The PDK used here is ASAP7 with modified .lib files: the timing, capacitance and power values were changed, while the .lef, .gds and wire RC files are unchanged. All results below are for the modified .lib, and differ from what the original PDK gives.

## src/rtl/mem_stage.sv

```systemverilog
// mem_stage: memory pipeline stage between ALU/branch and writeback; word load/store over a req/ack bus.
// Optional ack timeout with a bus_error pulse is enabled by defining MEM_STAGE_TIMEOUT_EN.
module mem_stage #(
  parameter logic [4:0]  OP_LW          = 5'd20,
  parameter logic [4:0]  OP_SW          = 5'd21,
  parameter int unsigned TIMEOUT_CYCLES = 32'd16
) (
  input  logic        clk,
  input  logic        reset,
  input  logic [31:0] in_alu_result,
  input  logic        in_dest_enable,
  input  logic [4:0]  in_dest_reg,
  input  logic [4:0]  in_operation,
  input  logic [31:0] in_store_data,
  output logic        stall,
  output logic        mem_req,
  output logic        mem_we,
  output logic [31:0] mem_addr,
  output logic [31:0] mem_wdata,
  input  logic        mem_ack,
  input  logic [31:0] mem_rdata,
  output logic [31:0] wb_value,
  output logic        wb_enable,
  output logic [4:0]  wb_reg,
  output logic        misaligned,
  output logic        bus_error
);

  typedef enum logic [1:0] {
    S_IDLE  = 2'd0,
    S_ISSUE = 2'd1,
    S_WAIT  = 2'd2
  } state_t;

  state_t      r_state;
  logic        r_done;
  logic        r_lat_en;
  logic [4:0]  r_lat_reg;

  logic        w_is_mem;
  logic        w_aligned;
  logic        w_stall;
  logic        w_timeout;

  assign w_is_mem  = (in_operation == OP_LW) || (in_operation == OP_SW);
  assign w_aligned = (in_alu_result[1:0] == 2'b00);
  assign stall     = w_stall;

  // Upstream hold request; r_done marks the replay cycle of a retired memory op
  always_comb begin
    w_stall = 1'b1;
    case (r_state)
      S_IDLE: begin
        if (!r_done && w_is_mem && w_aligned) begin
          w_stall = 1'b1;
        end else begin
          w_stall = 1'b0;
        end
      end
      S_ISSUE: w_stall = 1'b1;
      S_WAIT:  w_stall = 1'b1;
      default: w_stall = 1'b1;
    endcase
  end

`ifdef MEM_STAGE_TIMEOUT_EN
  localparam int unsigned     CW   = $clog2(TIMEOUT_CYCLES + 32'd1);
  localparam logic [CW-1:0]   LAST = CW'(TIMEOUT_CYCLES - 32'd1);

  logic [CW-1:0] r_count;

  assign w_timeout = (r_count == LAST) && !mem_ack;

  // Cycles spent waiting for ack in the current transaction
  always_ff @(posedge clk or posedge reset) begin
    if (reset) begin
      r_count <= '0;
    end else if (r_state == S_IDLE) begin
      r_count <= '0;
    end else if (!mem_ack && (r_count != LAST)) begin
      r_count <= r_count + CW'(1);
    end else begin
      r_count <= r_count;
    end
  end
`else
  assign w_timeout = 1'b0 && (TIMEOUT_CYCLES == 32'd0);
`endif

  // Stage state machine with registered bus and writeback outputs
  always_ff @(posedge clk or posedge reset) begin
    if (reset) begin
      r_state    <= S_IDLE;
      r_done     <= 1'b0;
      r_lat_en   <= 1'b0;
      r_lat_reg  <= 5'd0;
      mem_req    <= 1'b0;
      mem_we     <= 1'b0;
      mem_addr   <= 32'd0;
      mem_wdata  <= 32'd0;
      wb_value   <= 32'd0;
      wb_enable  <= 1'b0;
      wb_reg     <= 5'd0;
      misaligned <= 1'b0;
      bus_error  <= 1'b0;
    end else begin
      wb_enable  <= 1'b0;
      misaligned <= 1'b0;
      bus_error  <= 1'b0;
      case (r_state)
        S_IDLE: begin
          r_done <= 1'b0;
          if (r_done) begin
            r_state <= S_IDLE;
          end else if (w_is_mem && w_aligned) begin
            mem_req   <= 1'b1;
            mem_we    <= (in_operation == OP_SW);
            mem_addr  <= in_alu_result;
            mem_wdata <= in_store_data;
            r_lat_en  <= in_dest_enable;
            r_lat_reg <= in_dest_reg;
            r_state   <= S_ISSUE;
          end else if (w_is_mem) begin
            misaligned <= 1'b1;
            r_state    <= S_IDLE;
          end else begin
            wb_value  <= in_alu_result;
            wb_reg    <= in_dest_reg;
            wb_enable <= in_dest_enable && (in_dest_reg != 5'd0);
            r_state   <= S_IDLE;
          end
        end
        S_ISSUE, S_WAIT: begin
          if (mem_ack) begin
            mem_req <= 1'b0;
            r_done  <= 1'b1;
            r_state <= S_IDLE;
            if (!mem_we) begin
              wb_value  <= mem_rdata;
              wb_reg    <= r_lat_reg;
              wb_enable <= r_lat_en && (r_lat_reg != 5'd0);
            end else begin
              wb_enable <= 1'b0;
            end
          end else if (w_timeout) begin
            mem_req   <= 1'b0;
            bus_error <= 1'b1;
            r_done    <= 1'b1;
            r_state   <= S_IDLE;
          end else begin
            r_state <= S_WAIT;
          end
        end
        default: begin
          mem_req <= 1'b0;
          r_done  <= 1'b0;
          r_state <= S_IDLE;
        end
      endcase
    end
  end

endmodule

```

## config.mk

```make
export PLATFORM = asap7
export DESIGN_NAME = mem_stage
export DESIGN_NICKNAME = d
export VERILOG_FILES = /design/src/rtl/mem_stage.sv
export SDC_FILE = /design/constraint.sdc
export NUM_CORES = 1
export LEC_CHECK = 0
export ABC_AREA = 1
export BUFFER_PORTS_ARGS = -buffer_cell BUFx2_ASAP7_75t_R
export CORE_ASPECT_RATIO = 1.25
export CORE_MARGIN = 2
export CORE_UTILIZATION = 29
export CORNER = TC
export CTS_BUF_LIST = BUFx16f_ASAP7_75t_R
export CTS_CLUSTER_DIAMETER = 50
export DETAILED_ROUTE_END_ITERATION = 12
export GPL_TIMING_DRIVEN = 0
export PLACE_DENSITY = 0.61
export SLEW_MARGIN = 5
export SYNTH_ARGS = -nofsm -noshare
export SYNTH_HDL_FRONTEND = slang
export SYNTH_SLANG_ARGS = --single-unit
export TC_NLDM_LIB_FILES = /design/modified/asap7sc7p5t_AO_RVT_TT_nldm_211120.lib /design/modified/asap7sc7p5t_INVBUF_RVT_TT_nldm_220122.lib /design/modified/asap7sc7p5t_OA_RVT_TT_nldm_211120.lib /design/modified/asap7sc7p5t_SIMPLE_RVT_TT_nldm_211120.lib /design/modified/asap7sc7p5t_SEQ_RVT_TT_nldm_220123.lib
```

## constraint.sdc

```tcl
# times in ps, capacitances in fF
create_clock -name clk -period 260 [get_ports clk]
set_input_delay 39 -clock clk [delete_from_list [all_inputs] [get_ports clk]]
set_output_delay 39 -clock clk [all_outputs]
set_load 0.5 [all_outputs]
```

## asap7_excerpts/config.mk

```make
# From asap7/config.mk (excerpt)
# The design's config.mk overrides what is set with ?=.
export DONT_USE_CELLS          = *x1p*_ASAP7* *xp*_ASAP7*
export DONT_USE_CELLS          += SDF* ICG*
export PLACE_DENSITY ?= 0.60
export MIN_ROUTING_LAYER       ?= M2
export MIN_CLK_ROUTING_LAYER   ?= M4
export MAX_ROUTING_LAYER       ?= M7
```

## asap7_excerpts/tech.lef

```lef
# From asap7/lef/asap7_tech_1x_201209.lef (excerpt)
LAYER M1
  TYPE ROUTING ;
  DIRECTION VERTICAL ;
  PITCH 0.036 ;
  WIDTH 0.018 ;
END M1
LAYER M2
  TYPE ROUTING ;
  DIRECTION HORIZONTAL ;
  WIDTH 0.018 ;
  PITCH 0.045 0.036 ;
END M2
LAYER M3
  TYPE ROUTING ;
  DIRECTION VERTICAL ;
  PITCH 0.036 ;
  WIDTH 0.018 ;
END M3
LAYER M4
  TYPE ROUTING ;
  DIRECTION HORIZONTAL ;
  PITCH 0.048 ;
  WIDTH 0.024 ;
END M4
LAYER M5
  TYPE ROUTING ;
  DIRECTION VERTICAL ;
  PITCH 0.048 ;
  WIDTH 0.024 ;
END M5
LAYER M6
  TYPE ROUTING ;
  DIRECTION HORIZONTAL ;
  PITCH 0.064 ;
  WIDTH 0.032 ;
END M6
LAYER M7
  TYPE ROUTING ;
  DIRECTION VERTICAL ;
  PITCH 0.064 ;
  WIDTH 0.032 ;
  TYPE ROUTING ;
  DIRECTION VERTICAL ;
END M7
# From asap7/lef/asap7sc7p5t_28_R_1x_220121a.lef (excerpt)
SITE asap7sc7p5t
  CLASS CORE ;
  SIZE 0.054 BY 0.270 ;
END asap7sc7p5t
```

## asap7_excerpts/setRC.tcl

```tcl
# From asap7/setRC.tcl (excerpt)
# kohm/um and fF/um, for estimates until the routed wires are extracted.
set_layer_rc -layer M2 -resistance 4.62311E-02 -capacitance 1.84542E-01
set_layer_rc -layer M3 -resistance 3.63251E-02 -capacitance 1.53955E-01
set_layer_rc -layer M4 -resistance 2.03083E-02 -capacitance 1.89434E-01
set_layer_rc -layer M5 -resistance 1.93005E-02 -capacitance 1.71593E-01
set_layer_rc -layer M6 -resistance 1.18619E-02 -capacitance 1.76146E-01
set_layer_rc -layer M7 -resistance 1.25311E-02 -capacitance 1.47030E-01
set_wire_rc -signal -resistance 3.23151E-02 -capacitance 1.73323E-01
set_wire_rc -clock -resistance 5.13971E-02 -capacitance 1.44549E-01
```

## asap7_excerpts/modified/cells.lib

```liberty
/* Modified .lib (not the original ASAP7 values) */
/* An excerpt, not the whole library; the values are the modified ones that the flow read. It holds,
   for a selection of cell families, the type with the most total area after synthesis (run 1). Some
   cells of the worst setup path after layout (run 1) are included. Some of that path's arcs have
   their delay table, with only the index points near the path's slews and loads. Where several
   tables fit an arc's edges, the slowest sets its delay; tables that set no delay on this path are
   left out. Further tables are examples, with their first few index points only. All files have the
   units and conditions of the first. Other cells, attributes and tables are omitted. */
/* /design/modified/asap7sc7p5t_AO_RVT_TT_nldm_211120.lib (modified) */
library (asap7sc7p5t_AO_RVT_TT_nldm_211120) {
  delay_model : table_lookup;
  capacitive_load_unit (1,ff);
  leakage_power_unit : "1pW";
  time_unit : "1ps";
  voltage_unit : "1V";
  nom_voltage : 0.7;
  lu_table_template (delay_template_7x7_x1) {
    variable_1 : input_net_transition;
    variable_2 : total_output_net_capacitance;
  }
  cell (AOI21x1_ASAP7_75t_R) {
    area : 0.11664;
    leakage_power () {
      value : 157.429;
    }
    pin (Y) {
      direction : output;
      function : "(!A1 * !B) + (!A2 * !B)";
      max_capacitance : 23.04;
      timing () {
        related_pin : "B";
        timing_sense : negative_unate;
        timing_type : combinational;
        when : "(A1 * !A2)";
        cell_rise (delay_template_7x7_x1) {
          index_1 ("10, 20");
          index_2 ("0.72, 1.44, 2.88");
          values ( \
            "8.93312, 11.1722, 15.513", \
            "11.3093, 13.6216, 17.9126" \
          );
        }
      }
    }
    pin (A1) {
      direction : input;
      capacitance : 1.01239;
    }
    pin (A2) {
      direction : input;
      capacitance : 0.876593;
    }
    pin (B) {
      direction : input;
      capacitance : 1.03228;
    }
  }
}
/* /design/modified/asap7sc7p5t_INVBUF_RVT_TT_nldm_220122.lib (modified) */
library (asap7sc7p5t_INVBUF_RVT_TT_nldm_211120) {
  lu_table_template (delay_template_7x7_x1) {
    variable_1 : input_net_transition;
    variable_2 : total_output_net_capacitance;
  }
  power_lut_template (power_template_7x7_x1) {
    variable_1 : input_transition_time;
    variable_2 : total_output_net_capacitance;
  }
  cell (BUFx12f_ASAP7_75t_R) {
    area : 0.26244;
    leakage_power () {
      value : 556.611;
    }
    pin (Y) {
      direction : output;
      function : "A";
      max_capacitance : 368.64;
    }
    pin (A) {
      direction : input;
      capacitance : 2.50688;
    }
  }
  cell (BUFx3_ASAP7_75t_R) {
    area : 0.08748;
    pin (Y) {
      direction : output;
      function : "A";
      max_capacitance : 92.16;
      timing () {
        related_pin : "A";
        timing_sense : positive_unate;
        timing_type : combinational;
        cell_rise (delay_template_7x7_x1) {
          index_1 ("5, 10");
          index_2 ("5.76, 11.52, 23.04");
          values ( \
            "18.45, 25.0658, 37.9787", \
            "19.9263, 26.5495, 39.4532" \
          );
        }
      }
    }
    pin (A) {
      direction : input;
      capacitance : 0.673661;
    }
  }
  cell (INVx1_ASAP7_75t_R) {
    area : 0.04374;
    leakage_power () {
      value : 40.927;
    }
    pin (Y) {
      direction : output;
      function : "!A";
      max_capacitance : 46.08;
      timing () {
        related_pin : "A";
        timing_sense : negative_unate;
        timing_type : combinational;
        cell_fall (delay_template_7x7_x1) {
          index_1 ("20, 40, 80");
          index_2 ("0.72, 1.44, 2.88");
          values ( \
            "7.07427, 9.36201, 12.8812", \
            "9.2883, 12.4758, 17.2082", \
            "12.1502, 16.6025, 23.2376" \
          );
        }
      }
      internal_power () {
        related_pin : "A";
        rise_power (power_template_7x7_x1) {
          index_1 ("5, 10");
          index_2 ("0.72, 1.44, 2.88");
          values ( \
            "0.0875347, 0.089825, 0.0913723", \
            "0.0836906, 0.0858514, 0.086513" \
          );
        }
      }
    }
    pin (A) {
      direction : input;
      capacitance : 0.762511;
    }
  }
}
/* /design/modified/asap7sc7p5t_OA_RVT_TT_nldm_211120.lib (modified) */
library (asap7sc7p5t_OA_RVT_TT_nldm_211120) {
  lu_table_template (delay_template_7x7_x1) {
    variable_1 : input_net_transition;
    variable_2 : total_output_net_capacitance;
  }
  power_lut_template (power_template_7x7_x1) {
    variable_1 : input_transition_time;
    variable_2 : total_output_net_capacitance;
  }
  cell (OAI21x1_ASAP7_75t_R) {
    area : 0.11664;
    leakage_power () {
      value : 105.064;
    }
    pin (Y) {
      direction : output;
      function : "(!A1 * !A2) + (!B)";
      max_capacitance : 46.08;
      timing () {
        related_pin : "A1";
        timing_sense : negative_unate;
        timing_type : combinational;
        cell_rise (delay_template_7x7_x1) {
          index_1 ("5, 10");
          index_2 ("0.72, 1.44");
          values ( \
            "5.1658, 6.5907", \
            "5.9243, 7.3635" \
          );
        }
      }
      internal_power () {
        related_pin : "B";
        when : "(!A1 * A2)";
        rise_power (power_template_7x7_x1) {
          index_1 ("5, 10");
          index_2 ("0.72, 1.44");
          values ( \
            "0.309415, 0.312738", \
            "0.300402, 0.306421" \
          );
        }
      }
    }
    pin (A1) {
      direction : input;
      capacitance : 1.00116;
    }
    pin (A2) {
      direction : input;
      capacitance : 0.857247;
    }
    pin (B) {
      direction : input;
      capacitance : 1.12562;
    }
  }
}
/* /design/modified/asap7sc7p5t_SIMPLE_RVT_TT_nldm_211120.lib (modified) */
library (asap7sc7p5t_SIMPLE_RVT_TT_nldm_211120) {
  lu_table_template (delay_template_7x7_x1) {
    variable_1 : input_net_transition;
    variable_2 : total_output_net_capacitance;
  }
  cell (AND2x4_ASAP7_75t_R) {
    area : 0.1458;
    pin (Y) {
      direction : output;
      function : "(A * B)";
      max_capacitance : 184.32;
      timing () {
        related_pin : "A";
        timing_sense : positive_unate;
        timing_type : combinational;
        cell_rise (delay_template_7x7_x1) {
          index_1 ("20, 40, 80");
          index_2 ("2.88, 5.76");
          values ( \
            "12.6222, 14.6303", \
            "14.7129, 16.7842", \
            "17.7324, 19.8331" \
          );
        }
      }
    }
    pin (A) {
      direction : input;
      capacitance : 1.06373;
    }
    pin (B) {
      direction : input;
      capacitance : 1.02587;
    }
  }
  cell (AND3x4_ASAP7_75t_R) {
    area : 0.20412;
    leakage_power () {
      value : 203.215;
    }
    pin (Y) {
      direction : output;
      function : "(A * B * C)";
      max_capacitance : 184.32;
    }
    pin (A) {
      direction : input;
      capacitance : 1.03471;
    }
    pin (B) {
      direction : input;
      capacitance : 0.990957;
    }
    pin (C) {
      direction : input;
      capacitance : 1.02418;
    }
  }
  cell (NAND2x1_ASAP7_75t_R) {
    area : 0.08748;
    leakage_power () {
      value : 96.7096;
    }
    pin (Y) {
      direction : output;
      function : "(!A) + (!B)";
      max_capacitance : 46.08;
      timing () {
        related_pin : "A";
        timing_sense : negative_unate;
        timing_type : combinational;
        cell_rise (delay_template_7x7_x1) {
          index_1 ("5, 10, 20");
          index_2 ("0.72, 1.44, 2.88");
          values ( \
            "9.02808, 11.6069, 16.6368", \
            "10.5205, 13.184, 18.1971", \
            "13.7031, 16.3164, 21.3916" \
          );
        }
      }
    }
    pin (A) {
      direction : input;
      capacitance : 0.970379;
    }
    pin (B) {
      direction : input;
      capacitance : 0.970524;
    }
  }
  cell (NOR2x1_ASAP7_75t_R) {
    area : 0.08748;
    leakage_power () {
      value : 48.4171;
    }
    pin (Y) {
      direction : output;
      function : "(!A * !B)";
      max_capacitance : 46.08;
      timing () {
        related_pin : "A";
        timing_sense : negative_unate;
        timing_type : combinational;
        cell_rise (delay_template_7x7_x1) {
          index_1 ("5, 10");
          index_2 ("0.72, 1.44");
          values ( \
            "4.84299, 6.30702", \
            "5.62759, 7.10318" \
          );
        }
      }
    }
    pin (A) {
      direction : input;
      capacitance : 1.07146;
    }
    pin (B) {
      direction : input;
      capacitance : 1.08838;
    }
  }
  cell (OR2x2_ASAP7_75t_R) {
    area : 0.08748;
    leakage_power () {
      value : 165.205;
    }
    pin (Y) {
      direction : output;
      function : "(A) + (B)";
      max_capacitance : 92.16;
      timing () {
        related_pin : "A";
        timing_sense : positive_unate;
        timing_type : combinational;
        cell_rise (delay_template_7x7_x1) {
          index_1 ("5, 10");
          index_2 ("1.44, 2.88");
          values ( \
            "10.0927, 11.933", \
            "11.055, 12.904" \
          );
        }
      }
    }
    pin (A) {
      direction : input;
      capacitance : 0.440844;
    }
    pin (B) {
      direction : input;
      capacitance : 0.453065;
    }
  }
  cell (TIEHIx1_ASAP7_75t_R) {
    area : 0.04374;
    leakage_power () {
      value : 0.850528;
    }
    pin (H) {
      direction : output;
      function : "1";
    }
  }
}
/* /design/modified/asap7sc7p5t_SEQ_RVT_TT_nldm_220123.lib (modified) */
library (asap7sc7p5t_SEQ_RVT_TT_nldm_220123) {
  lu_table_template (delay_template_7x7) {
    variable_1 : input_net_transition;
    variable_2 : total_output_net_capacitance;
  }
  power_lut_template (passive_power_template_7x1) {
    variable_1 : input_transition_time;
  }
  cell (DFFASRHQNx1_ASAP7_75t_R) {
    area : 0.37908;
    leakage_power () {
      value : 274.127;
    }
    pin (QN) {
      direction : output;
      function : "IQN";
      max_capacitance : 46.08;
      timing () {
        related_pin : "CLK";
        timing_sense : non_unate;
        timing_type : rising_edge;
        cell_rise (delay_template_7x7) {
          index_1 ("5, 10");
          index_2 ("1.44, 2.88, 5.76");
          values ( \
            "47.437, 54.6013, 66.4513", \
            "48.8843, 56.0535, 67.9043" \
          );
        }
      }
    }
    pin (CLK) {
      direction : input;
      capacitance : 0.499931;
      internal_power () {
        when : "(!D * !RESETN * !SETN * !QN)";
        rise_power (passive_power_template_7x1) {
          index_1 ("5, 10");
          values ( \
            "0.141517, 0.139977" \
          );
        }
      }
    }
    pin (D) {
      direction : input;
      capacitance : 0.606613;
    }
    pin (RESETN) {
      direction : input;
      capacitance : 0.798973;
    }
    pin (SETN) {
      direction : input;
      capacitance : 1.16581;
    }
    ff (IQN,IQNN) {
      clear : "!SETN";
      clocked_on : "CLK";
      next_state : "!D";
      preset : "!RESETN";
    }
  }
}
```

# results with the modified .lib
# Cells and area after synthesis (run 1), for the excerpt's cell types
[synth_cell_usage] lib_cell="DFFASRHQNx1" count=114 area_um2=43.215
[synth_cell_usage] lib_cell="OAI21x1" count=290 area_um2=33.826
[synth_cell_usage] lib_cell="INVx1" count=219 area_um2=9.579
[synth_cell_usage] lib_cell="BUFx12f" count=10 area_um2=2.624
[synth_cell_usage] lib_cell="BUFx3" count=13 area_um2=1.137
[synth_cell_usage] lib_cell="NOR2x1" count=7 area_um2=0.612
[synth_cell_usage] lib_cell="NAND2x1" count=3 area_um2=0.262
[synth_cell_usage] lib_cell="AOI21x1" count=2 area_um2=0.233
[synth_cell_usage] lib_cell="AND3x4" count=1 area_um2=0.204
[synth_cell_usage] lib_cell="OR2x2" count=2 area_um2=0.175
[synth_cell_usage] lib_cell="AND2x4" count=1 area_um2=0.146
[synth_cell_usage] lib_cell="TIEHIx1" count=1 area_um2=0.044
[synth_cell_usage] lib_cell="types not in the excerpt (13)" count=37 area_um2=3.762
[synth_cell_usage] lib_cell="total" count=700 area_um2=95.820

# Worst setup path after layout (run 1), arc by arc
# With extracted wires. A load is pins plus wire; the timer also models wire resistance, so a delay can differ from the table's value at that load.
[layout_launch] path_type="flip-flop to output port" launch_clk_at_ps=49.1
[layout_path_arcs] lib_cell="DFFASRHQNx1" arc="CLK->QN" edge_in_out="rise->rise" wire_delay_in_ps=0.0 in_slew_ps=8.6 output_load_fF=3.83 arc_delay_ps=59.2 t_out_ps=108.3
[layout_path_arcs] lib_cell="AND2x4" arc="A->Y" edge_in_out="rise->rise" wire_delay_in_ps=0.7 in_slew_ps=41.0 output_load_fF=3.51 arc_delay_ps=15.0 t_out_ps=124.1
[layout_path_arcs] lib_cell="BUFx3" arc="A->Y" edge_in_out="rise->rise" wire_delay_in_ps=0.7 in_slew_ps=8.1 output_load_fF=11.46 arc_delay_ps=24.6 t_out_ps=149.3
[layout_path_arcs] lib_cell="INVx1" arc="A->Y" edge_in_out="rise->fall" wire_delay_in_ps=2.6 in_slew_ps=34.6 output_load_fF=1.18 arc_delay_ps=10.5 t_out_ps=162.5
[layout_path_arcs] lib_cell="AOI21x1" arc="B->Y" edge_in_out="fall->rise" wire_delay_in_ps=0.1 in_slew_ps=11.5 output_load_fF=2.29 arc_delay_ps=14.0 t_out_ps=176.6
[layout_path_arcs] lib_cell="INVx1" arc="A->Y" edge_in_out="rise->fall" wire_delay_in_ps=0.2 in_slew_ps=20.8 output_load_fF=0.66 arc_delay_ps=7.0 t_out_ps=183.8
[layout_path_arcs] lib_cell="BUFx2" arc="A->Y" edge_in_out="fall->fall" wire_delay_in_ps=0.0 in_slew_ps=7.0 output_load_fF=1.68 arc_delay_ps=16.4 t_out_ps=200.2
[layout_path_end] t_arrival_ps=200.6 required_time_ps=221.0 path_slack_ps=20.4

# results with the modified .lib
==> qor.csv, run 1 <==
stage;metric;value;unit
timing;final hold violation count;0;
cells_and_area;commonest non-fill, non-tap cells in the layout;303 x BUFx2, 290 x OAI21x1, 221 x INVx1, 114 x DFFASRHQNx1, 114 x TIEHIx1;
die;Die H;24.32;um
worst_hold_path;Hold Startpoint;in_dest_reg[3];
logic_synthesis;#FFs+latches synth;114;
timing;minimum clock period;239.6;ps
logic_synthesis;Cell variety after synth;25;
timing;Final WS setup;20.39;ps
worst_hold_path;min-delay worst type;in2reg;
clocking;htree depth;4;
die;DIE AREA;492.7;sq um
power_and_ir_drop;Power Total;1369;uW
die;Ports;217;
critical_path;Crit Reg-Reg Startpoint;r_state[1];
logic_synthesis;Area contributors post-synth;DFFASRHQNx1 45%, OAI21x1 35%, INVx1 10%;
drt;routed wire length;2760;um
die;Starting Density;29.60;%
clocking;TritonCTS Buffers;17;
global_routing;global-route wire length before repair;4167;um
flow_run;# Max-Cap Violations;0;
drt;Via Count;7470;
timing;Setup TNS Final;0;ps
logic_synthesis;synthesized netlist cell count;700;
power_and_ir_drop;Comb pwr share;28.9;%
drt;Initial DRT Pass Iterations;4;
clocking;Skew-Pair Late Insertion Delay;51;ps
global_routing;pin count of the biggest net entering global routing;55;
global_routing;vias in the first global route;7314;
critical_path;crit path from;r_state[1];
global_routing;GR Util M3;13.98;%
logic_synthesis;mapped cell area;95.82;sq um
timing;RSZ-0062 raised after global routing;no;
timing;Final Max Tran Viols;0;
drt;DRC Markers;0;
global_routing;Top Usage Layer GRT;M3;
die;row count;74;
drt;Final ANT Viol Nets;0;
drt;First DRT Iteration DRCs;96;
timing;Worst Clk Skew;4.176;ps
clocking;Clock Sinks;114;
critical_path;Worst setup SP type;flop;
clocking;CTS tree;built;
cells_and_area;Largest regs;mem_addr x32, mem_wdata x32, wb_value x32;
critical_path;CP Data Required Time;221;ps
logic_synthesis;Yosys top cell area share;45.10;%
cells_and_area;commonest non-fill, non-tap cell in the layout;BUFx2;
global_routing;M4 track demand over resource;2.860;%
global_routing;gr ovfl total;0;
power_and_ir_drop;VDD IR max;6456;uV
critical_path;crit path DAT;201;ps
power_and_ir_drop;P per Cell Area;10240;mW/mm^2
place;post-place instance area;121.7;sq um
place;routability cong.;0.5393;
power_and_ir_drop;Net Sw Frac;41.18;%
timing;Worst Hold Margin;4.177;ps
place;pre-CTS setup slack;74.19;ps
clocking;CTS root buf;BUFx16f;
cells_and_area;register area;43.22;sq um
timing;slew margin rel.;65.56;%
cells_and_area;diode count;0;
clocking;Max clock buf depth;2;
logic_synthesis;sequential fraction of the synthesis area;45.10;%
die;Die Wd;20.26;um
timing;Slew @ Worst Pin;110.2;ps
cells_and_area;fin area;133.7;sq um
run_status;status;completed;
power_and_ir_drop;register share of total power;22.9;%
global_routing;Tot GR Track Use;6.910;%
drt;DR WL/cell;2.155;um
power_and_ir_drop;Clk pwr share;48.2;%
power_and_ir_drop;Int Pwr;804.9;uW
global_routing;M2 Use GR;13.57;%
place;IO buf count;215;
clocking;Reg clk slew, reported paths;9;ps
timing;fin crit share;92.16;%
power_and_ir_drop;static leakage;0.07602;uW
die;core area;323.7;sq um
critical_path;WS Path Type;reg2out;
logic_synthesis;post-synth top area cell;DFFASRHQNx1;
logic_synthesis;synthesized area per cell;0.1369;sq um
timing;# setup viols final;0;
clocking;Post-CTS Setup Inserts;0;
place;detailed placement HPWL;2152;um
logic_synthesis;YS warnings;1;
critical_path;CP Capture Type;primary output;
clocking;cts repair resizes;0;
timing;fmax;4173;MHz
critical_path;crit path max fanout;10;
cells_and_area;area of the multi-input gates;36.60;sq um
cells_and_area;share of cells above drive strength 1;33.19;%
cells_and_area;fin nets;1231;
cells_and_area;Fillers;1745;
cells_and_area;Area Overhead vs Synth;39.53;%
power_and_ir_drop;P_sw;563.6;uW
drt;Via density;5.831;
cells by family after synthesis:
kind of cell	after synthesis	synth area share (%)
buf+inv	268	16.62
other cells	2	0.09130
compound gates	293	35.70
simple gates	23	2.495
flops	114	45.10
metrics by stage:
step                      utilization [%]  instances
after floorplan                         -        813
after global placement              37.31       1176
after detailed placement            37.59       1178
after CTS                           41.31       1281
after global routing                41.31       1281
final                               41.31       1281
power by group through the flow:
stage	logic (uW)	clock network [uW]	registers [uW]
after floorplan	247	0	311
after global placement	381	0	316
after detailed placement	388	0	317
after CTS	405	670	314
after global routing	429	689	317
final	396	660	313
cells in the mapped netlist (all sizes together):
library cell / n
OR4: 1
AND2: 2
BUF: 47
AND3: 4
OR2: 2
OR3: 1
OAI22: 1
AOI21: 2
INV: 221
TIEHI: 1
TIELO: 1
NOR2: 9
OAI21: 290
DFFASRHQN: 114
NAND2: 4
final timing paths:
kind | depth (start not counted) | slack (ps) | end
setup / recovery | 6 | 20 | stall
min in group asynchronous | 3 | 16 | mem_wdata[12]
setup reg to reg | 8 | 71 | wb_value[13]
hold / removal | 3 | 4 | r_lat_reg[3]
hold reg to reg | 1 | 43 | wb_value[6]
max in group asynchronous | 4 | 159 | wb_value[25]
what timing repair did:
| action | CTS | global route |
|---|---|---|
| setup endpoints to repair | 0 | 0 |
| hold endpoints to repair | 93 | 0 |
| hold buffers | 72 | 0 |
critical path, cell delays in order, from the launching register on:
cell and delay (ps):
DFFASRHQNx1 59, AND2x4 15, BUFx3 25, INVx1 11
AOI21x1 14, INVx1 7, BUFx2 16
area by class of cell:
type	count	area share [%]
repair buffers	289	16.30
clock inverters	12	0.5234
plain buffers	47	4.558
tie cells	115	3.762
well taps	148	3.228
inverters	221	7.372
flip-flops and latches	114	32.32
multi-input cells	316	27.37
clock buffers	19	4.558
routing by layer:
layer  vias to the layer above  routed length, um
M1                        2868                  -
M2                        4062                974
M3                         386               1344
M4                         154                240
M5                           0                200
M6                           0                  0
M7                           -                  0
(Power assumes the default switching activity.)
==> run 2, diff against run 1 <==
--- a/config.mk
+++ b/config.mk
@@ -9,13 +9,13 @@
 export BUFFER_PORTS_ARGS = -buffer_cell BUFx2_ASAP7_75t_R
 export CORE_ASPECT_RATIO = 1.25
 export CORE_MARGIN = 2
-export CORE_UTILIZATION = 29
+export CORE_UTILIZATION = 50
 export CORNER = TC
 export CTS_BUF_LIST = BUFx16f_ASAP7_75t_R
 export CTS_CLUSTER_DIAMETER = 50
 export DETAILED_ROUTE_END_ITERATION = 12
 export GPL_TIMING_DRIVEN = 0
-export PLACE_DENSITY = 0.61
+export PLACE_DENSITY = 0.86
 export SLEW_MARGIN = 5
 export SYNTH_ARGS = -nofsm -noshare
 export SYNTH_HDL_FRONTEND = slang
==> constraint.sdc (replaced) <==
# times in ps, capacitances in fF
create_clock -name clk -period 240 [get_ports clk]
set_input_delay 36 -clock clk [delete_from_list [all_inputs] [get_ports clk]]
set_output_delay 36 -clock clk [all_outputs]
set_load 0.5 [all_outputs]
# results with the modified .lib
==> run 2 against run 1 <==
Final cell count is 3.8% lower. Total power up 3.0%. Critical path type unchanged. Clock skew is 4.8 ps higher.
==> qor.csv, run 2 (synthesis gave the netlist of run 1 again) <==
stage;metric;value;unit
run_status;status;completed;
clocking;Skew-Pair Late Insertion Delay;53;ps
clocking;Max clock buf depth;2;
global_routing;vias in the first global route;7234;
timing;Slew @ Worst Pin;65.93;ps
die;row count;56;
timing;minimum clock period;228.6;ps
global_routing;Tot GR Track Use;9.365;%
timing;Worst Clk Skew;8.952;ps
drt;DRC Markers;0;
power_and_ir_drop;Comb pwr share;30.3;%
clocking;Reg clk slew, reported paths;9;ps
die;Starting Density;51.47;%
cells_and_area;Area Overhead vs Synth;36.84;%
timing;fin crit share;95.24;%
critical_path;CP max stage delay;56;ps
place;detailed placement HPWL;1902;um
power_and_ir_drop;VDD IR max;5322;uV
die;core area;186.2;sq um
drt;DR WL/cell;1.974;um
critical_path;Worst setup SP type;flop;
power_and_ir_drop;register share of total power;24.1;%
timing;Setup TNS Final;0;ps
critical_path;most used cell along the critical path;INVx1;
drt;Routed M3 length;1233;um
power_and_ir_drop;Clk pwr share;45.6;%
critical_path;critical-path cell list;AND2x4 > BUFx3 > INVx1 > AOI21x1 > INVx1 > BUFx2;
worst_hold_path;WHS Path Cells;5;
global_routing;gr ovfl total;0;
global_routing;global-route wire length before repair;3779;um
clocking;CTS root buf;BUFx16f;
clocking;CTS tree;built;
critical_path;family with the most delay on the worst path;buffers and inverters;
timing;RSZ-0062 raised after global routing;no;
clocking;htree depth;4;
timing;slew margin rel.;79.40;%
timing;Worst Hold Margin;1.690;ps
clocking;Clock Sinks;114;
cells_and_area;commonest non-fill, non-tap cells in the layout;290 x BUFx2, 290 x OAI21x1, 226 x INVx1, 114 x DFFASRHQNx1, 114 x TIEHIx1;
power_and_ir_drop;Int Pwr;827.2;uW
die;DIE AREA;319.0;sq um
cells_and_area;fin area;131.1;sq um
die;Ports;217;
place;routability cong.;0.5732;
cells_and_area;Largest regs;mem_addr x32, mem_wdata x32, wb_value x32;
place;IO buf count;215;
cells_and_area;share of cells above drive strength 1;31.96;%
critical_path;Worst Path Buf+Inv;4;
drt;routed wire length;2432;um
global_routing;pin count of the biggest net entering global routing;52;
flow_run;# Max-Cap Violations;0;
critical_path;Stages on worst setup path;6;
die;Die H;19.48;um
drt;Initial DRT Pass Iterations;4;
power_and_ir_drop;P per Cell Area;10750;mW/mm^2
timing;Final Max Tran Viols;0;
cells_and_area;diode count;0;
drt;M4 wire length;249;um
cells_and_area;Fillers;953;
drt;M2 WL;724;um
critical_path;crit path DAT;193;ps
power_and_ir_drop;static leakage;0.07478;uW
drt;Via Count;7489;
timing;final hold violation count;0;
place;post-place instance area;120.6;sq um
drt;Via density;6.079;
cells_and_area;fin nets;1219;
worst_hold_path;min-delay worst type;in2reg;
critical_path;WS Path Type;reg2out;
critical_path;FF-to-FF path depth;8;
power_and_ir_drop;Net Sw Frac;41.33;%
cells_and_area;register area;43.22;sq um
critical_path;crit path max fanout;10;
power_and_ir_drop;P_sw;582.8;uW
timing;fmax;4375;MHz
clocking;TritonCTS Buffers;17;
die;Die Wd;16.38;um
critical_path;slowest CP cell;DFFASRHQNx1;
cells_and_area;area of the multi-input gates;36.60;sq um
timing;# setup viols final;0;
drt;Final ANT Viol Nets;0;
critical_path;CP Capture Type;primary output;
drt;First DRT Iteration DRCs;108;
critical_path;CP Data Required Time;204;ps
run 2: cell count changes in the layout (fill, tap and decap cells not counted):
cell	previous run	this run
BUFx2	303	290
INVx1	221	226
INVx2	7	4
BUFx16f	19	17
BUFx3	13	14
INVx3	4	3
run 2: cell type report:
type / count / share of cell area, %
Buffer: 47 / 4.648
Clock buffer: 17 / 4.159
Clock inverter: 13 / 0.5115
Inverter: 221 / 7.517
Multi-Input combinational cell: 316 / 27.91
Sequential cell: 114 / 32.96
Tap cell: 112 / 2.491
Tie cell: 115 / 3.836
Timing Repair Buffer: 277 / 15.97
run 2: layer usage:
metal | GRT usage (%) | up-vias | share of wire [%]
M1 | - | 2843 | -
M2 | 17.07 | 3962 | 30
M3 | 19.28 | 502 | 51
M4 | 3.958 | 178 | 10
M5 | 5.664 | 4 | 9.2
M6 | 0 | 0 | 0
M7 | 0 | - | 0
run 2: metrics by stage:
| step | total power [uW] | worst slack (ps) | util, % | instances |
|---|---|---|---|---|
| 2_1_floorplan | 605.1 | 76.72 | - | 813 |
| 3_3_place_gp | 748.2 | 40.06 | 64.31 | 1140 |
| 3_5_place_dp | 759.6 | 60.82 | 64.79 | 1142 |
| 4_1_cts | 1421 | 7.448 | 70.11 | 1224 |
| 5_1_grt | 1473 | 2.889 | 70.43 | 1232 |
| 6_report | 1410 | 11.43 | 70.43 | 1232 |
run 2: worst register-to-register path: cells and delay by family, from the launching register on:
family                 cells  stage delay [ps]
AO/OA/AOI/OAI              4               25
buffers and inverters      3               81
flip-flops                 1               57
AND/OR/NAND/NOR            1                7
run 2: what timing repair did:
action                                  CTS  global route
setup buffers                             0             1
hold buffers                             52             7
endpoints found under the hold margin    64             7
endpoints found under the setup margin    0             1
gates resized for setup                   0             0
run 2: path summary, 6_finish.rpt:
kind,from,endpoint,slack (ps)
min in group asynchronous,reset,mem_wdata[10],3
worst min register to register,wb_value[20],wb_value[20],43
worst min-delay path,mem_rdata[29],wb_value[29],2
worst max-delay path,r_state[0],stall,11
worst max register to register,r_state[0],wb_value[8],49
max in group asynchronous,reset,mem_addr[14],168
run 2: power by group through the flow:
stage          Clock, uW  Combinational, uW  Sequential, uW
2_1_floorplan          0                268             337
3_3_place_gp           0                407             342
3_5_place_dp           0                417             343
4_1_cts              650                430             340
5_1_grt              671                458             345
6_report             642                427             340
==> run 3, diff against run 2 <==
--- a/config.mk
+++ b/config.mk
@@ -9,13 +9,13 @@
 export BUFFER_PORTS_ARGS = -buffer_cell BUFx2_ASAP7_75t_R
 export CORE_ASPECT_RATIO = 1.25
 export CORE_MARGIN = 2
-export CORE_UTILIZATION = 50
+export CORE_UTILIZATION = 40
 export CORNER = TC
 export CTS_BUF_LIST = BUFx16f_ASAP7_75t_R
 export CTS_CLUSTER_DIAMETER = 50
 export DETAILED_ROUTE_END_ITERATION = 12
 export GPL_TIMING_DRIVEN = 0
-export PLACE_DENSITY = 0.86
+export PLACE_DENSITY = 0.65
 export SLEW_MARGIN = 5
 export SYNTH_ARGS = -nofsm -noshare
 export SYNTH_HDL_FRONTEND = slang
# results with the modified .lib
==> run 3 against run 2 <==
Sequential power about the same. Global-route usage is 1.1 points lower. Combinational power about the same.
==> qor.csv, run 3 (synthesis gave the netlist of run 1 again) <==
stage;metric;value;unit
global_routing;vias in the first global route;7340;
timing;Worst Hold Margin;1.268;ps
die;core area;234.2;sq um
critical_path;CP Data Required Time;204;ps
global_routing;gr ovfl total;0;
drt;routed wire length;2551;um
clocking;Reg clk slew, reported paths;8;ps
drt;Via density;5.766;
cells_and_area;diode count;0;
clocking;Clock Sinks;114;
run_status;status;completed;
timing;Setup TNS Final;0;ps
drt;Initial DRT Pass Iterations;3;
drt;DR WL/cell;2.010;um
timing;final hold violation count;0;
clocking;Max clock buf depth;2;
timing;fin crit share;96.12;%
place;routability cong.;0.5496;
cells_and_area;fin nets;1243;
drt;DRC Markers;0;
cells_and_area;commonest non-fill, non-tap cell in the layout;BUFx2;
place;post-place instance area;121.0;sq um
critical_path;Stages on worst setup path;6;
worst_hold_path;min-delay worst type;in2reg;
critical_path;CP max stage delay;57;ps
cells_and_area;Area Overhead vs Synth;39.07;%
clocking;htree depth;4;
critical_path;Worst setup SP type;flop;
cells_and_area;share of cells above drive strength 1;33.60;%
timing;fmax;4335;MHz
cells_and_area;commonest non-fill, non-tap cells in the layout;313 x BUFx2, 290 x OAI21x1, 223 x INVx1, 114 x DFFASRHQNx1, 114 x TIEHIx1;
die;Ports;217;
drt;Final ANT Viol Nets;0;
timing;minimum clock period;230.7;ps
critical_path;critical-path cell list;AND2x4 > BUFx3 > INVx1 > AOI21x1 > INVx1 > BUFx2;
die;Starting Density;40.91;%
flow_run;# Max-Cap Violations;0;
clocking;Skew-Pair Late Insertion Delay;50;ps
clocking;TritonCTS Buffers;17;
critical_path;slowest CP cell;DFFASRHQNx1;
cells_and_area;fin area;133.3;sq um
cells_and_area;Largest regs;mem_addr x32, mem_wdata x32, wb_value x32;
timing;RSZ-0062 raised after global routing;no;
timing;Final Max Tran Viols;0;
cells_and_area;Final Util;56.89;%
critical_path;family with the most delay on the worst path;buffers and inverters;
drt;First DRT Iteration DRCs;76;
critical_path;crit path max fanout;10;
worst_hold_path;WHS Path Cells;3;
critical_path;WS Path Type;reg2out;
place;detailed placement HPWL;1957;um
timing;slew margin rel.;74.60;%
power_and_ir_drop;VDD IR max;5533;uV
power_and_ir_drop;static leakage;0.07598;uW
die;row count;63;
die;DIE AREA;380.1;sq um
die;Die H;21.30;um
power_and_ir_drop;P per Cell Area;10620;mW/mm^2
cells_and_area;Fillers;1351;
timing;Slew @ Worst Pin;81.29;ps
global_routing;Tot GR Track Use;8.314;%
global_routing;pin count of the biggest net entering global routing;50;
global_routing;global-route wire length before repair;3988;um
critical_path;crit path DAT;195;ps
timing;# setup viols final;0;
die;Die Wd;17.84;um
critical_path;FF-to-FF path depth;9;
critical_path;CP Capture Type;primary output;
clocking;CTS tree;built;
critical_path;most used cell along the critical path;INVx1;
clocking;CTS root buf;BUFx16f;
critical_path;Worst Path Buf+Inv;4;
timing;Worst Clk Skew;4.830;ps
drt;Via Count;7317;
place;IO buf count;215;
[run 3: final timing paths]
kind / from / to / slack (ps)
max in group asynchronous: reset / wb_value[26] / 144
max: r_state[1] / stall / 9
min: in_alu_result[31] / mem_addr[31] / 1
min reg2reg: wb_value[1] / wb_value[1] / 43
min in group asynchronous: reset / wb_value[2] / 14
max reg2reg: r_state[1] / wb_value[17] / 36
[run 3: area by class of cell]
type                            count  area (sq um)  area share, %
Clock buffer                       17         5.453          4.092
Timing Repair Buffer              301         22.70          17.04
Clock inverter                     12        0.6415         0.4814
Tie cell                          115         5.030          3.775
Inverter                          221         9.856          7.396
Multi-Input combinational cell    316         36.60          27.46
Buffer                             47         6.094          4.573
Tap cell                          126         3.674          2.757
Sequential cell                   114         43.22          32.43
[run 3: where the power goes]
part           total [uW]  internal, uW  switching [uW]
logic                 429           172             256
registers             338           294            44.9
clock network         648           364             284
total                1420           830             585
[run 3: timing repair]
| action | CTS | global route |
|---|---|---|
| hold buffers | 82 | 0 |
| hold endpoints to repair | 104 | 0 |
| gates resized for setup | 0 | 0 |
| setup endpoints to repair | 0 | 1 |
| setup buffers | 0 | 2 |
[run 3: routing by layer]
layer | track usage, % | up-vias | routed length (um)
M7 | 0 | - | 0
M3 | 17.35 | 391 | 1289
M1 | - | 2890 | -
M5 | 3.852 | 2 | 188
M4 | 3.634 | 155 | 223
M6 | 0 | 0 | 0
M2 | 15.84 | 3879 | 849
[run 3: worst min-delay path: cells and delay by family]
kind	cells	cell delay [ps]
buf+inv	2	21
compound gates	1	4
[run 3: through the flow]
step | worst slack [ps] | std cells | power, uW
after floorplan | 76.72 | 813 | 605.1
after global placement | 34.03 | 1154 | 751.1
after detailed placement | 58.05 | 1156 | 759.7
after CTS | 3.244 | 1267 | 1433
after global routing | 0.2689 | 1269 | 1484
final | 9.303 | 1269 | 1416
